File: config.mk
export PLATFORM = asap7
export DESIGN_NAME = cycle_counter_axil_regs
export DESIGN_NICKNAME = d
export VERILOG_FILES = /design/src/rtl/cycle_counter_pkg.sv /design/src/rtl/cycle_counter_axil_if.sv /design/src/rtl/cycle_counter_axil_regs.sv
export SDC_FILE = /design/constraint.sdc
export NUM_CORES = 1
export LEC_CHECK = 0
export BUFFER_PORTS_ARGS = -buffer_cell BUFx2_ASAP7_75t_R
export CAP_MARGIN = 20
export CORE_MARGIN = 1
export CORE_UTILIZATION = 55
export CORNER = WC
export DETAILED_ROUTE_END_ITERATION = 7
export PLACE_DENSITY = 0.88
export SYNTH_ARGS = -nofsm -noshare
export SYNTH_HDL_FRONTEND = slang
export SYNTH_SLANG_ARGS = --single-unit
File: constraint.sdc
# times in ps, capacitances in fF
create_clock -name clk -period 700 [get_ports clk]
set_input_delay 0 -clock clk [delete_from_list [all_inputs] [get_ports clk]]
set_output_delay 0 -clock clk [all_outputs]
set_load 1 [all_outputs]
File: src/rtl/cycle_counter_pkg.sv
// Shared constants and helpers for the cycle counter AXI4-Lite register block.
// Register offsets, control/status bit positions, response codes and byte-strobe merge.
package cycle_counter_pkg;

    localparam logic [3:0] ADDR_CTRL      = 4'h0;
    localparam logic [3:0] ADDR_NUM_CYCLE = 4'h4;
    localparam logic [3:0] ADDR_STATUS    = 4'h8;
    localparam logic [3:0] ADDR_IRQ       = 4'hC;

    localparam int CTRL_RUN_BIT    = 0;
    localparam int CTRL_CLR_BIT    = 1;
    localparam int STAT_IDLE_BIT   = 0;
    localparam int STAT_RUN_BIT    = 1;
    localparam int STAT_DONE_BIT   = 2;

    localparam logic [1:0] RESP_OKAY   = 2'b00;
    localparam logic [1:0] RESP_SLVERR = 2'b10;

    function automatic logic [31:0] apply_wstrb(input logic [31:0] old_v,
                                                input logic [31:0] new_v,
                                                input logic [3:0]  strb);
        logic [31:0] res;
        res = old_v;
        for (int i = 0; i < 4; i++) begin
            if (strb[i]) begin
                res[8*i +: 8] = new_v[8*i +: 8];
            end else begin
                res[8*i +: 8] = old_v[8*i +: 8];
            end
        end
        return res;
    endfunction

endpackage

File: src/rtl/cycle_counter_axil_if.sv
// AXI4-Lite slave handshake engine: accepts AW+W together and AR, returns registered
// B and R responses, and exposes simple write/read strobes to the register decode.
module cycle_counter_axil_if
    import cycle_counter_pkg::*;
#(
    parameter int ADDR_W = 4
) (
    input  logic              clk,
    input  logic              reset_n,
    input  logic [ADDR_W-1:0] s_axi_awaddr,
    input  logic              s_axi_awvalid,
    output logic              s_axi_awready,
    input  logic [31:0]       s_axi_wdata,
    input  logic [3:0]        s_axi_wstrb,
    input  logic              s_axi_wvalid,
    output logic              s_axi_wready,
    output logic [1:0]        s_axi_bresp,
    output logic              s_axi_bvalid,
    input  logic              s_axi_bready,
    input  logic [ADDR_W-1:0] s_axi_araddr,
    input  logic              s_axi_arvalid,
    output logic              s_axi_arready,
    output logic [31:0]       s_axi_rdata,
    output logic [1:0]        s_axi_rresp,
    output logic              s_axi_rvalid,
    input  logic              s_axi_rready,
    output logic              wr_en_o,
    output logic [ADDR_W-1:0] wr_addr_o,
    output logic [31:0]       wr_data_o,
    output logic [3:0]        wr_strb_o,
    output logic              rd_en_o,
    output logic [ADDR_W-1:0] rd_addr_o,
    input  logic [31:0]       rd_data_i,
    input  logic              rd_err_i,
    input  logic              wr_err_i
);

    logic        awready_q, awready_d;
    logic        bvalid_q, bvalid_d;
    logic [1:0]  bresp_q, bresp_d;
    logic        arready_q, arready_d;
    logic        rvalid_q, rvalid_d;
    logic [1:0]  rresp_q, rresp_d;
    logic [31:0] rdata_q, rdata_d;

    // The ready pulse itself blocks a second acceptance before bvalid/rvalid rise.
    assign wr_en_o   = awready_q & s_axi_awvalid & s_axi_wvalid;
    assign wr_addr_o = s_axi_awaddr;
    assign wr_data_o = s_axi_wdata;
    assign wr_strb_o = s_axi_wstrb;
    assign rd_en_o   = arready_q & s_axi_arvalid;
    assign rd_addr_o = s_axi_araddr;

    assign s_axi_awready = awready_q;
    assign s_axi_wready  = awready_q;
    assign s_axi_bvalid  = bvalid_q;
    assign s_axi_bresp   = bresp_q;
    assign s_axi_arready = arready_q;
    assign s_axi_rvalid  = rvalid_q;
    assign s_axi_rresp   = rresp_q;
    assign s_axi_rdata   = rdata_q;

    // Next-state for both channel handshakes and the registered responses.
    always_comb begin
        awready_d = s_axi_awvalid & s_axi_wvalid & ~bvalid_q & ~awready_q;
        arready_d = s_axi_arvalid & ~rvalid_q & ~arready_q;
        bvalid_d  = bvalid_q;
        bresp_d   = bresp_q;
        rvalid_d  = rvalid_q;
        rresp_d   = rresp_q;
        rdata_d   = rdata_q;
        if (wr_en_o) begin
            bvalid_d = 1'b1;
            bresp_d  = wr_err_i ? RESP_SLVERR : RESP_OKAY;
        end else if (bvalid_q && s_axi_bready) begin
            bvalid_d = 1'b0;
        end else begin
            bvalid_d = bvalid_q;
        end
        if (rd_en_o) begin
            rvalid_d = 1'b1;
            rresp_d  = rd_err_i ? RESP_SLVERR : RESP_OKAY;
            rdata_d  = rd_err_i ? 32'd0 : rd_data_i;
        end else if (rvalid_q && s_axi_rready) begin
            rvalid_d = 1'b0;
        end else begin
            rvalid_d = rvalid_q;
        end
    end

    // Channel state registers.
    always_ff @(posedge clk or negedge reset_n) begin
        if (!reset_n) begin
            awready_q <= 1'b0;
            bvalid_q  <= 1'b0;
            bresp_q   <= 2'b00;
            arready_q <= 1'b0;
            rvalid_q  <= 1'b0;
            rresp_q   <= 2'b00;
            rdata_q   <= 32'd0;
        end else begin
            awready_q <= awready_d;
            bvalid_q  <= bvalid_d;
            bresp_q   <= bresp_d;
            arready_q <= arready_d;
            rvalid_q  <= rvalid_d;
            rresp_q   <= rresp_d;
            rdata_q   <= rdata_d;
        end
    end

endmodule

File: src/rtl/cycle_counter_axil_regs.sv
// AXI4-Lite register file in front of the cycle counter core (count, run, status).
// Optional interrupt register and o_irq output are built when CYCLE_CNT_IRQ_EN is defined.
module cycle_counter_axil_regs
    import cycle_counter_pkg::*;
#(
    parameter int NUM_CYCLE_BIT  = 32,
    parameter int C_S_AXI_ADDR_W = 4
) (
    input  logic                      clk,
    input  logic                      reset_n,
    input  logic [C_S_AXI_ADDR_W-1:0] s_axi_awaddr,
    input  logic                      s_axi_awvalid,
    output logic                      s_axi_awready,
    input  logic [31:0]               s_axi_wdata,
    input  logic [3:0]                s_axi_wstrb,
    input  logic                      s_axi_wvalid,
    output logic                      s_axi_wready,
    output logic [1:0]                s_axi_bresp,
    output logic                      s_axi_bvalid,
    input  logic                      s_axi_bready,
    input  logic [C_S_AXI_ADDR_W-1:0] s_axi_araddr,
    input  logic                      s_axi_arvalid,
    output logic                      s_axi_arready,
    output logic [31:0]               s_axi_rdata,
    output logic [1:0]                s_axi_rresp,
    output logic                      s_axi_rvalid,
    input  logic                      s_axi_rready,
    output logic [NUM_CYCLE_BIT-1:0]  o_num_cycle,
    output logic                      o_run,
    input  logic                      i_idle,
    input  logic                      i_running,
`ifdef CYCLE_CNT_IRQ_EN
    output logic                      o_irq,
`endif
    input  logic                      i_done
);

    logic                      wr_en_s, rd_en_s, rd_err_s, wr_err_s, clr_s;
    logic [C_S_AXI_ADDR_W-1:0] wr_addr_s, rd_addr_s;
    logic [31:0]               wr_data_s, rd_data_s, num_ext_s, merged_s;
    logic [3:0]                wr_strb_s, wr_off_s, rd_off_s;
    logic [NUM_CYCLE_BIT-1:0]  num_cycle_q, num_cycle_d;
    logic                      run_q, run_d, done_q, done_d;
    logic                      irq_en_q, irq_en_d, irq_q, irq_d;
    logic                      unused_s;

    cycle_counter_axil_if #(.ADDR_W(C_S_AXI_ADDR_W)) u_if (
        .clk(clk), .reset_n(reset_n),
        .s_axi_awaddr(s_axi_awaddr), .s_axi_awvalid(s_axi_awvalid), .s_axi_awready(s_axi_awready),
        .s_axi_wdata(s_axi_wdata), .s_axi_wstrb(s_axi_wstrb), .s_axi_wvalid(s_axi_wvalid),
        .s_axi_wready(s_axi_wready), .s_axi_bresp(s_axi_bresp), .s_axi_bvalid(s_axi_bvalid),
        .s_axi_bready(s_axi_bready), .s_axi_araddr(s_axi_araddr), .s_axi_arvalid(s_axi_arvalid),
        .s_axi_arready(s_axi_arready), .s_axi_rdata(s_axi_rdata), .s_axi_rresp(s_axi_rresp),
        .s_axi_rvalid(s_axi_rvalid), .s_axi_rready(s_axi_rready),
        .wr_en_o(wr_en_s), .wr_addr_o(wr_addr_s), .wr_data_o(wr_data_s), .wr_strb_o(wr_strb_s),
        .rd_en_o(rd_en_s), .rd_addr_o(rd_addr_s), .rd_data_i(rd_data_s),
        .rd_err_i(rd_err_s), .wr_err_i(wr_err_s)
    );

    assign wr_off_s    = {wr_addr_s[3:2], 2'b00};
    assign rd_off_s    = {rd_addr_s[3:2], 2'b00};
    assign o_num_cycle = num_cycle_q;
    assign o_run       = run_q;
    assign unused_s    = ^{wr_addr_s, rd_addr_s, rd_en_s, irq_en_q, irq_q};
`ifdef CYCLE_CNT_IRQ_EN
    assign o_irq       = irq_q;
`endif

    // Count register zero-extended to the 32-bit bus, and its byte-strobed update.
    always_comb begin
        num_ext_s                      = 32'd0;
        num_ext_s[NUM_CYCLE_BIT-1:0]   = num_cycle_q;
        merged_s                       = apply_wstrb(num_ext_s, wr_data_s, wr_strb_s);
    end

    // Write decode, run pulse and sticky done; a new done beats a same-cycle clear.
    always_comb begin
        num_cycle_d = num_cycle_q;
        run_d       = 1'b0;
        clr_s       = 1'b0;
        irq_en_d    = irq_en_q;
`ifdef CYCLE_CNT_IRQ_EN
        wr_err_s    = 1'b0;
`else
        wr_err_s    = (wr_off_s == ADDR_IRQ);
`endif
        if (wr_en_s) begin
            case (wr_off_s)
                ADDR_CTRL: begin
                    run_d = wr_data_s[CTRL_RUN_BIT] & wr_strb_s[0] & i_idle;
                    clr_s = wr_data_s[CTRL_CLR_BIT] & wr_strb_s[0];
                end
                ADDR_NUM_CYCLE: num_cycle_d = merged_s[NUM_CYCLE_BIT-1:0];
`ifdef CYCLE_CNT_IRQ_EN
                ADDR_IRQ: irq_en_d = wr_strb_s[0] ? wr_data_s[0] : irq_en_q;
`endif
                default: num_cycle_d = num_cycle_q;
            endcase
        end else begin
            num_cycle_d = num_cycle_q;
        end
        if (i_done) begin
            done_d = 1'b1;
        end else if (clr_s || run_q) begin
            done_d = 1'b0;
        end else begin
            done_d = done_q;
        end
        irq_d = irq_en_q & done_q;
    end

    // Read mux; the interface registers it, so a same-cycle write is not yet visible.
    always_comb begin
        rd_data_s = 32'd0;
        rd_err_s  = 1'b0;
        case (rd_off_s)
            ADDR_CTRL:      rd_data_s = 32'd0;
            ADDR_NUM_CYCLE: rd_data_s = num_ext_s;
            ADDR_STATUS:    rd_data_s = {29'd0, done_q, i_running, i_idle};
`ifdef CYCLE_CNT_IRQ_EN
            ADDR_IRQ:       rd_data_s = {30'd0, done_q, irq_en_q};
`endif
            default:        rd_err_s  = 1'b1;
        endcase
    end

    // Register state.
    always_ff @(posedge clk or negedge reset_n) begin
        if (!reset_n) begin
            num_cycle_q <= '0;
            run_q       <= 1'b0;
            done_q      <= 1'b0;
            irq_en_q    <= 1'b0;
            irq_q       <= 1'b0;
        end else begin
            num_cycle_q <= num_cycle_d;
            run_q       <= run_d;
            done_q      <= done_d;
            irq_en_q    <= irq_en_d;
            irq_q       <= irq_d;
        end
    end

endmodule

==> qor.yml, run 1 <==
run_status:
  status: "complete, no violations"
layout:
  multiInputGateArea_sq_um: 13.6
  layout.area.seq_sq_um: 27.3
  antenna_cells: 0
  stdcell_area_sq_um: 71.6
  drive_gt1_frac: 0.517
  utilization: 0.875
  fin_nets: 693
  fin_cells: 710
  area_delta_synth_final_pct: 51.9
  num-fill-cells: 314
logic_synthesis:
  synth_top_area_frac: 0.579
  yosys_warnings: 1
  avgSynthCellArea_sq_um: 0.158
  synthTopCellsByArea: "DFFASRHQNx1 (58%), OAI22x1 (9.0%), INVx1 (7.5%), OA21x2 (7.4%), NAND2x1 (5.9%)"
  ys_ff_latch: 72
  syn_area_sq_um: 47.1
  synthDistinctLibCells: 23
  postSynthCellCount: 298
  synth_seq_area_share: 0.579
  synth_top_area_cell: "DFFASRHQNx1"
timing:
  finalClockSkew_ps: 11.8
  relSlewSlack: 0.184
  rsz0062_at_grt: "false"
  min_period_ps: 533
  setup_viol: 0
  fmax_mhz: 1880
  final-hold-violation-count: 0
  worst_slew_pin_slew_ps: 261
  final.period_utilization: 0.761
  drv_slew: 0
  fin_tns_setup_ps: 0
global_route:
  grtUsageTotal: 0.113
  grt_max_degree: 42
  first_global_vias: 3872
  grt_pass1_wl_um: 1790
  overflow: 0
floorplan:
  die_area_sq_um: 127
  row_count: 33
  io_pins: 128
  dieHeight_um: 11.3
  chipWidth_um: 11.3
  core_sq_um: 81.8
  start_util: 0.576
clocking:
  cts_max_path_buffers: 2
  cts_sinks: 72
  tritoncts: "done"
  ctsHtreeMaxLevel: 3
  clk_latency_ps: 98
  clk_pin_slew_ps: 58
  numCtsBuffers: 9
  ctsRootBufferMaster: "BUFx2"
worst_setup_path:
  cpPeakStageDelay_ps: 128
  startpoint_type: "flip-flop"
  path_cells: "INVx3 > AND2x2 > BUFx2 > AND3x1 > BUFx2 > AO21x1 > BUFx2"
  worstReg2RegStart: "u_if.s_axi_arready"
  path_common_cell: "BUFx2"
  worstPathRequired_ps: 780
  critPathBufInv: 4
  cp.depth: 7
  reg2reg_slack_ps: 167
  r2r_end: "u_if.s_axi_rresp[1]"
  worstSetupEndpointType: "flip-flop"
  crit_fanout: 18
  path_class: "reg2reg"
  slowest_stage: "BUFx2"
  r2r_cells: 7
  crit_arrival_ps: 612
  critPathTopFamily: "buffers and inverters"
routing:
  detail-route-antenna-nets: 0
  drcViolationCount: 0
  drt-wirelength-per-cell_um: 1.80
  m2_length_um: 359
  vias: 4184
  viasPerCell: 5.89
  wl_m3_um: 686
  firstDrtPassIters: 4
  wirelength_um: 1280
  initialDrtViolationCount: 89
  wl_m4_um: 174
  top_layer: "M5"
placement:
  port_buffers: 121
  place_inst: 541
  hpwlAfterDp_um: 714
  globalplace.congestion: 0.544
  placed_cell_area_sq_um: 58.6
pwr:
  leakagePower_nw: 745
  total_power_w: 0.000259
  ir_drop_mv: 1.25
  cellPowerDensity_nw_per_um2: 3620
hold_path:
  min_path_cells: 5
  holdPathEnd: "o_num_cycle[7]"
  hold_class: "in2reg"
  worstHoldStart: "s_axi_wdata[7]"
job:
  maxCapViolCount: 0
==> worst max-delay path by stage <==
stage                       startpoint             endpoint  slack [ps]
floorplan           u_if.s_axi_awready      o_num_cycle[14]         368
global placement    u_if.s_axi_arready  u_if.s_axi_rresp[1]         236
detailed placement  u_if.s_axi_arready  u_if.s_axi_rresp[1]         229
CTS                 u_if.s_axi_arready  u_if.s_axi_rresp[1]         227
global route        u_if.s_axi_arready  u_if.s_axi_rresp[1]         162
finish              u_if.s_axi_arready  u_if.s_axi_rresp[1]         167
==> cell usage after synthesis <==
master,number
INVx3,1
TIEHIx1,1
AND3x1,5
NAND2x1,32
AND4x1,2
AND2x2,3
OR5x1,4
AO221x1,3
BUFx2,6
INVx1,81
NOR2x1,2
BUFx3,2
NAND2x2,2
AO21x1,4
DFFASRHQNx1,72
OAI22x1,29
OAI21x1,2
BUFx6f,6
OR3x1,1
OA21x2,34
BUFx12f,4
TIELOx1,1
OR5x2,1
==> routing by layer <==
layer  global-route usage  up-vias
M6                      0        0
M7                      0        -
M3                  0.243      362
M5                 0.0449        0
M1                      -     1535
M2                  0.215     2222
M4                 0.0504       65
==> cells in the final DEF (no fill, tap or decap) <==
cell | synthesis | final
TIEHIx1 | 1 | 72
BUFx2 | 6 | 284
OR3x1 | 1 | 1
INVx3 | 1 | 2
OAI21x1 | 2 | 2
OAI22x1 | 29 | 29
OA21x2 | 34 | 34
NAND2x2 | 2 | 2
AND3x1 | 5 | 5
AND4x1 | 2 | 2
AO21x1 | 4 | 4
TIELOx1 | 1 | 2
NOR2x1 | 2 | 2
BUFx6f | 6 | 1
OR5x2 | 1 | 1
AO221x1 | 3 | 3
AND2x2 | 3 | 3
INVx1 | 81 | 81
NAND2x1 | 32 | 32
BUFx8 | 0 | 4
DFFASRHQNx1 | 72 | 72
BUFx3 | 2 | 1
BUFx10 | 0 | 1
OR5x1 | 4 | 4
==> logic make-up (layout without fill, tap and decap cells) <==
logic type,count (synthesis),after routing,share of synthesized area
AOI/OAI and AO/OA,72,72,0.185
buffers and inverters,100,374,0.131
DFF,72,72,0.579
other,2,74,0.00186
and+or+nand+nor,52,52,0.103
==> power by group <==
part | switching (W) | internal [W]
registers | 0.0000143 | 0.000102
clock network | 0.0000324 | 0.0000313
logic | 0.0000337 | 0.0000445
total | 0.0000803 | 0.000178
==> flip-flops by register name, indices dropped and copies added, names as in the netlist <==
register            count
done_q                  1
u_if.s_axi_bvalid       1
u_if.s_axi_rresp        1
u_if.s_axi_bresp        1
o_num_cycle            32
u_if.s_axi_awready      1
u_if.s_axi_rvalid       1
u_if.s_axi_arready      1
u_if.s_axi_rdata       32
o_run                   1
==> repair_timing <==
action / CTS / global route
hold endpoints to repair: 84 / 21
endpoints found under the setup margin: 0 / 0
hold buffers: 113 / 40
setup buffers: 0 / 0
==> metrics by stage <==
step,hold WS (ps),setup WS (ps)
detailed placement,17.0,229
global placement,16.5,236
finish,6.92,167
global route,-1.13,162
CTS,-66.7,227
floorplan,-28.2,368
==> worst min-delay path, cell delays in order <==
cell	delay (ps)
BUFx2	23
BUFx2	26
BUFx2	26
OA21x2	34
BUFx2	26
==> final cells by class <==
cell class	instances	area share
flip-flops and latches	72	0.381
repair buffers	276	0.282
multi-input cells	124	0.190
inverters	82	0.0505
tie cells	74	0.0452
well taps	66	0.0269
clock buffers	15	0.0228
clock inverters	1	0.00102
Note: power is estimated with default switching activity, not from simulation.
==> inputs of run 2 (changes only) <==
--- a/config.mk
+++ b/config.mk
@@ -8,10 +8,10 @@
 export BUFFER_PORTS_ARGS = -buffer_cell BUFx2_ASAP7_75t_R
 export CAP_MARGIN = 20
 export CORE_MARGIN = 1
-export CORE_UTILIZATION = 55
+export CORE_UTILIZATION = 51
 export CORNER = WC
 export DETAILED_ROUTE_END_ITERATION = 7
-export PLACE_DENSITY = 0.88
+export PLACE_DENSITY = 0.83
 export SYNTH_ARGS = -nofsm -noshare
 export SYNTH_HDL_FRONTEND = slang
 export SYNTH_SLANG_ARGS = --single-unit
==> constraint.sdc (replaced) <==
# times in ps, capacitances in fF
create_clock -name clk -period 545 [get_ports clk]
set_input_delay 0 -clock clk [delete_from_list [all_inputs] [get_ports clk]]
set_output_delay 0 -clock clk [all_outputs]
set_load 1 [all_outputs]
==> qor.yml, run 2 (same netlist as run 1, synthesis figures left out) <==
run_status:
  status: "complete, no violations"
timing:
  drv_slew: 0  # unchanged
  rsz0062_at_grt: "false"
  hold-worst-slack_ps: 5.81  # -1.11 ps
  min_period_ps: 434  # -98.6 ps
  setup_viol: 0  # unchanged
  finalClockSkew_ps: 9.73  # -2.10 ps
  final.period_utilization: 0.796  # +0.0354
  relSlewSlack: 0.197  # +0.0134
  fmax_mhz: 2300  # +23%
  worst_slew_pin_slew_ps: 257  # -4.28 ps
  final-hold-violation-count: 0  # unchanged
  fin_tns_setup_ps: 0  # unchanged
floorplan:
  row_count: 35  # +6.1%
  start_util: 0.522  # -0.0544
  core_sq_um: 90.3  # +10%
  dieHeight_um: 11.6  # +3.2%
  die_area_sq_um: 135  # +6.4%
  io_pins: 128  # unchanged
  chipWidth_um: 11.6  # +3.2%
routing:
  drt-wirelength-per-cell_um: 1.67  # -7.0%
  vias: 4146  # -0.91%
  initialDrtViolationCount: 46  # -48%
  viasPerCell: 5.73  # -2.7%
  wirelength_um: 1210  # -5.2%
  drcViolationCount: 0  # unchanged
  detail-route-antenna-nets: 0  # unchanged
  firstDrtPassIters: 4  # unchanged
  top_layer: "M5"
  wl_m3_um: 647  # -5.7%
  wl_m4_um: 144  # -17%
  m2_length_um: 363  # +1.1%
clocking:
  post-cts-setup-buffer-count: 0  # unchanged
  ctsHtreeMaxLevel: 3  # unchanged
  clk_latency_ps: 97  # about the same
  tritoncts: "done"
  cts_max_path_buffers: 2  # unchanged
  ctsHoldBuffers: 113  # unchanged
  clk_pin_slew_ps: 59  # about the same
  cts_sinks: 72  # unchanged
  ctsRootBufferMaster: "BUFx2"
  numCtsBuffers: 9  # unchanged
placement:
  port_buffers: 121  # unchanged
  hpwlAfterDp_um: 727  # +1.9%
  globalplace.congestion: 0.557  # +2.4%
hold_path:
  hold_class: "in2reg"
  worstHoldStart: "s_axi_wdata[21]"
layout:
  num-fill-cells: 374  # +19%
  layout_commonest_cell: "BUFx2"
  layout_common_cells: "BUFx2 (291), INVx1 (81), DFFASRHQNx1 (72), TIEHIx1 (72), OA21x2 (34)"
  drive_gt1_frac: 0.524  # +0.00666
  antenna_cells: 0  # unchanged
  utilization: 0.798  # -0.0765
  fin_nets: 703  # +1.4%
  area_delta_synth_final_pct: 53.1
pwr:
  pwr-share-seq: 0.469  # +0.018
  p_int_w: 0.000215  # +21%
  leakagePower_nw: 749  # +0.54%
  p_sw_frac: 0.325  # +0.0150
  combPwrFrac: 0.316  # +0.012
  ir_drop_mv: 1.89  # +51%
  cellPowerDensity_nw_per_um2: 4430  # +22%
  p_clk_frac: 0.215  # -0.031
  p_switching_w: 0.000104  # +29%
worst_setup_path:
  worstSetupEndpointType: "flip-flop"
  path_class: "reg2reg"
  worstReg2RegStart: "u_if.s_axi_awready"
  worstSetupStartpoint: "u_if.s_axi_awready"
  worstPathRequired_ps: 612  # -168 ps
  startpoint_type: "flip-flop"
  crit_arrival_ps: 501  # -111 ps
  crit_fanout: 16  # -2
global_route:
  grtUsageTotal: 0.104  # -0.00907
  grt_pass1_wl_um: 1800  # +0.67%
  first_global_vias: 3870  # -0.052%
  overflow: 0  # unchanged
  grt_max_degree: 53  # +26%
job:
  maxCapViolCount: 0  # unchanged
## run 2: stage by stage
| stage | power [W] | area (sq um) | setup slack [ps] | cells |
|---|---|---|---|---|
| after global placement | 0.000230 | 58.8 | 133 | 545 |
| final | 0.000320 | 72.1 | 111 | 723 |
| after detailed placement | 0.000232 | 58.8 | 127 | 545 |
| after floorplan | 0.000196 | 50.3 | 213 | 370 |
| after global routing | 0.000331 | 72.1 | 101 | 723 |
| after CTS | 0.000312 | 68.5 | 119 | 673 |
## run 2: power by group through the flow
| stage | sequential, W | clock (W) | combinational [W] |
|---|---|---|---|
| 5_1_grt | 0.000151 | 0.0000728 | 0.000107 |
| 4_1_cts | 0.000150 | 0.0000688 | 0.0000940 |
| 3_5_place_dp | 0.000153 | 0 | 0.0000793 |
| 3_3_place_gp | 0.000152 | 0 | 0.0000779 |
| 2_1_floorplan | 0.000150 | 0 | 0.0000452 |
| 6_report | 0.000150 | 0.0000689 | 0.000101 |
## run 2: critical path, cell delays in order (launching register included)
cell and delay, ps:
DFFASRHQNx1 134, OR5x1 157, NAND2x1 42, OA21x2 39, BUFx2 28
## run 2: final cells by class
| cell class | instances | area (sq um) | area share |
|---|---|---|---|
| tie cells | 74 | 3.24 | 0.0449 |
| inverters | 82 | 3.62 | 0.0501 |
| clock inverters | 4 | 0.350 | 0.00485 |
| clock buffers | 11 | 1.01 | 0.0140 |
| well taps | 70 | 2.04 | 0.0283 |
| flip-flops and latches | 72 | 27.3 | 0.378 |
| repair buffers | 286 | 21.0 | 0.291 |
| multi-input cells | 124 | 13.6 | 0.188 |
## run 2: layer usage
layer | track usage | vias to the layer above
M2 | 0.198 | 2197
M6 | 0 | 0
M4 | 0.0503 | 76
M3 | 0.226 | 319
M7 | 0 | -
M5 | 0.0337 | 0
M1 | - | 1554
## run 2: worst paths after layout
path	to	depth (start not counted)	slack (ps)
max	o_num_cycle[27]	4	111
max in group asynchronous	o_num_cycle[0]	6	459
min reg2reg	u_if.s_axi_rdata[23]	1	83
min in group asynchronous	u_if.s_axi_rdata[25]	6	22
min	o_num_cycle[21]	5	6
max reg2reg	o_num_cycle[27]	4	111
==> inputs of run 3 (changes only) <==
--- a/config.mk
+++ b/config.mk
@@ -5,13 +5,14 @@
 export SDC_FILE = /design/constraint.sdc
 export NUM_CORES = 1
 export LEC_CHECK = 0
+export ABC_AREA = 1
 export BUFFER_PORTS_ARGS = -buffer_cell BUFx2_ASAP7_75t_R
 export CAP_MARGIN = 20
 export CORE_MARGIN = 1
-export CORE_UTILIZATION = 51
+export CORE_UTILIZATION = 47
 export CORNER = WC
 export DETAILED_ROUTE_END_ITERATION = 7
-export PLACE_DENSITY = 0.83
+export PLACE_DENSITY = 0.8
 export SYNTH_ARGS = -nofsm -noshare
 export SYNTH_HDL_FRONTEND = slang
 export SYNTH_SLANG_ARGS = --single-unit
==> constraint.sdc (replaced) <==
# times in ps, capacitances in fF
create_clock -name clk -period 374 [get_ports clk]
set_input_delay 0 -clock clk [delete_from_list [all_inputs] [get_ports clk]]
set_output_delay 0 -clock clk [all_outputs]
set_load 1 [all_outputs]
==> qor.yml, run 3 <==
timing:
  fin_tns_setup_ps: 0  # unchanged
  min_period_ps: 357  # -77.2 ps
  drv_slew: 0  # unchanged
  worst_slew_pin_slew_ps: 164  # -93.2 ps
  setup_viol: 0  # unchanged
  relSlewSlack: 0.488  # +0.291
  rsz0062_at_grt: "false"
  final-hold-violation-count: 0  # unchanged
  final.period_utilization: 0.954  # +0.158
  fmax_mhz: 2800  # +22%
  finalClockSkew_ps: 9.67  # -0.0602 ps
pwr:
  ir_drop_mv: 2.48  # +31%
  leakagePower_nw: 864  # +15%
  cellPowerDensity_nw_per_um2: 4930  # +11%
  total_power_w: 0.000393  # +23%
worst_setup_path:
  critPathBufInv: 4  # +3
  path_common_cell: "BUFx2"
  crit_fanout: 9  # -7
  r2r_end: "o_num_cycle[2]"
  crit_arrival_ps: 428  # -74 ps
  reg2reg_slack_ps: 17  # -94 ps
  worstReg2RegStart: "u_if.s_axi_awready"
  critPathTopFamily: "buffers and inverters"
  worstPathRequired_ps: 445  # -167 ps
  slowest_stage: "DFFASRHQNx1"
  path_class: "reg2reg"
  worstSetupEndpointType: "flip-flop"
  path_cells: "BUFx2 > NOR3x1 > BUFx3 > NAND3x1 > BUFx2 > NAND2x1 > BUFx2"
  r2r_cells: 7  # +3
  cpPeakStageDelay_ps: 108  # -49 ps
  startpoint_type: "flip-flop"
floorplan:
  dieHeight_um: 12.5  # +7.4%
  io_pins: 128  # unchanged
  core_sq_um: 107  # +18%
  chipWidth_um: 12.5  # +7.4%
  row_count: 38  # +8.6%
  die_area_sq_um: 155  # +15%
  start_util: 0.482  # -0.0400
layout:
  layout_common_cells: "BUFx2 (313), INVx1 (107), DFFASRHQNx1 (72), TIEHIx1 (72), OAI21x1 (59)"
  layout_commonest_cell: "BUFx2"
  area_delta_synth_final_pct: 54.7
  fin_nets: 800  # +14%
  drive_gt1_frac: 0.453  # -0.0710
  antenna_cells: 0  # unchanged
logic_synthesis:
  async_flop_share: 1.00  # unchanged
  synth_top_area_frac: 0.530  # -0.0494
  synth_seq_area_share: 0.530  # -0.0494
  yosys_warnings: 1  # unchanged
  synth_top_area_cell: "DFFASRHQNx1"
  synth.most_common_cell: "INVx1"
  synth_common_cells: "INVx1 (108), DFFASRHQNx1 (72), OAI21x1 (59)"
  syn_area_sq_um: 51.5  # +9.3%
  postSynthCellCount: 372  # +25%
  synthDistinctLibCells: 25  # +8.7%
  synthTopCellsByArea: "DFFASRHQNx1 (53%), OAI21x1 (13%), INVx1 (9.2%), AND3x1 (5.4%), AO21x1 (5.3%)"
  ys_ff_latch: 72  # unchanged
  avgSynthCellArea_sq_um: 0.138  # -12%
  synth_flop_cell: "DFFASRHQNx1"
global_route:
  first_global_vias: 4420  # +14%
  overflow: 0  # unchanged
  grt_pass1_wl_um: 2040  # +13%
  grtUsageTotal: 0.104  # -0.000225
  grt_max_degree: 42  # -21%
routing:
  drcViolationCount: 0  # unchanged
  viasPerCell: 5.87  # +2.4%
  wirelength_um: 1370  # +13%
  firstDrtPassIters: 4  # unchanged
  detail-route-antenna-nets: 0  # unchanged
  initialDrtViolationCount: 70  # +52%
  drt-wirelength-per-cell_um: 1.66  # -1.1%
  vias: 4855  # +17%
clocking:
  post-cts-setup-buffer-count: 0  # unchanged
  cts_sinks: 72  # unchanged
  ctsRootBufferMaster: "BUFx2"
  numCtsBuffers: 9  # unchanged
  clk_latency_ps: 97  # about the same
  tritoncts: "done"
  clk_pin_slew_ps: 58  # about the same
  ctsHtreeMaxLevel: 3  # unchanged
  cts_max_path_buffers: 2  # unchanged
hold_path:
  holdPathEnd: "o_num_cycle[28]"
  worstHoldStart: "s_axi_wstrb[3]"
  min_path_cells: 5  # unchanged
  hold_class: "in2reg"
job:
  maxCapViolCount: 0  # unchanged
placement:
  hpwlAfterDp_um: 846  # +16%
  globalplace.congestion: 0.522  # -6.3%
  port_buffers: 121  # unchanged
run_status:
  status: "complete, no violations"
run 3: changes by cell type in the layout (fill, tap and decap cells not counted), moves of 4 or more:
cell     previous run  this run
AND3x1              5        32
AO21x1              4        31
BUFx2             291       313
INVx1              81       107
NAND2x1            32        11
NAND3x1             0         8
NOR2x1              2         8
OA21x2             34         3
OAI21x1             2        59
OAI22x1            29         0
OR5x1               4         0
run 3: cells by family (layout without fill, tap and decap cells):
| group | after synthesis | after routing | synth area share |
|---|---|---|---|
| AOI/OAI and AO/OA | 96 | 96 | 0.199 |
| buffers and inverters | 128 | 435 | 0.126 |
| DFF | 72 | 72 | 0.530 |
| other | 2 | 74 | 0.00170 |
| and+or+nand+nor | 74 | 74 | 0.143 |
run 3: what timing repair did:
action,4_1_cts,5_1_grt
hold buffers,134,41
endpoints found under the setup margin,0,1
hold endpoints to repair,84,27
run 3: final cells by class:
| type | count | area (sq um) |
|---|---|---|
| clock buffer | 15 | 1.56 |
| clock inverter | 1 | 0.0729 |
| fill | 475 | 27.3 |
| inverter | 110 | 4.88 |
| multi-input combinational | 170 | 17.6 |
| sequential | 72 | 27.3 |
| tap | 76 | 2.22 |
| tie | 74 | 3.24 |
| timing repair buffer | 309 | 22.8 |
run 3: metal layers:
layer / up-vias / global-route usage / wire length [um] / share of wire
M1: 1806 / - / - / -
M2: 2543 / 0.221 / 410 / 0.30
M3: 414 / 0.216 / 719 / 0.53
M4: 92 / 0.0264 / 157 / 0.11
M5: 0 / 0.0460 / 82 / 0.060
M6: 0 / 0 / 0 / 0
M7: - / 0 / 0 / 0
run 3: how the worst max path moves through the flow:
stage / depth (start not counted) / slack, ps / startpoint / endpoint
2_1_floorplan: 5 / 42 / u_if.s_axi_awready / o_num_cycle[16]
3_3_place_gp: 5 / 39 / u_if.s_axi_awready / o_num_cycle[17]
3_5_place_dp: 5 / 29 / u_if.s_axi_awready / o_num_cycle[18]
4_1_cts: 5 / 16 / u_if.s_axi_awready / o_num_cycle[25]
5_1_grt: 5 / 5 / u_if.s_axi_awready / o_num_cycle[31]
6_report: 7 / 17 / u_if.s_axi_awready / o_num_cycle[2]
run 3: worst reg2reg max path: stages, from the launching register on:
cell and delay, ps:
DFFASRHQNx1 108, BUFx2 47, NOR3x1 22, BUFx3 53
NAND3x1 24, BUFx2 35, NAND2x1 15, BUFx2 30
run 3: metrics by stage:
stage	setup WS (ps)	std cells	utilization	hold WS, ps	cell area (sq um)
2_1_floorplan	42.2	444	-	-28.2	54.6
3_3_place_gp	39.2	636	0.610	16.5	65.2
3_5_place_dp	29.0	636	0.610	17.4	65.2
4_1_cts	15.9	786	0.717	-54.2	76.7
5_1_grt	5.38	827	0.745	2.98	79.7
6_report	17.3	827	0.745	11.1	79.7
run 3: where the power goes:
part / leakage [nW] / total, W / switching [W] / internal [W]
combinational: 696 / 0.000129 / 0.0000674 / 0.0000608
clock: 26.5 / 0.000116 / 0.0000608 / 0.0000553
sequential: 141 / 0.000148 / 0.00000646 / 0.000141
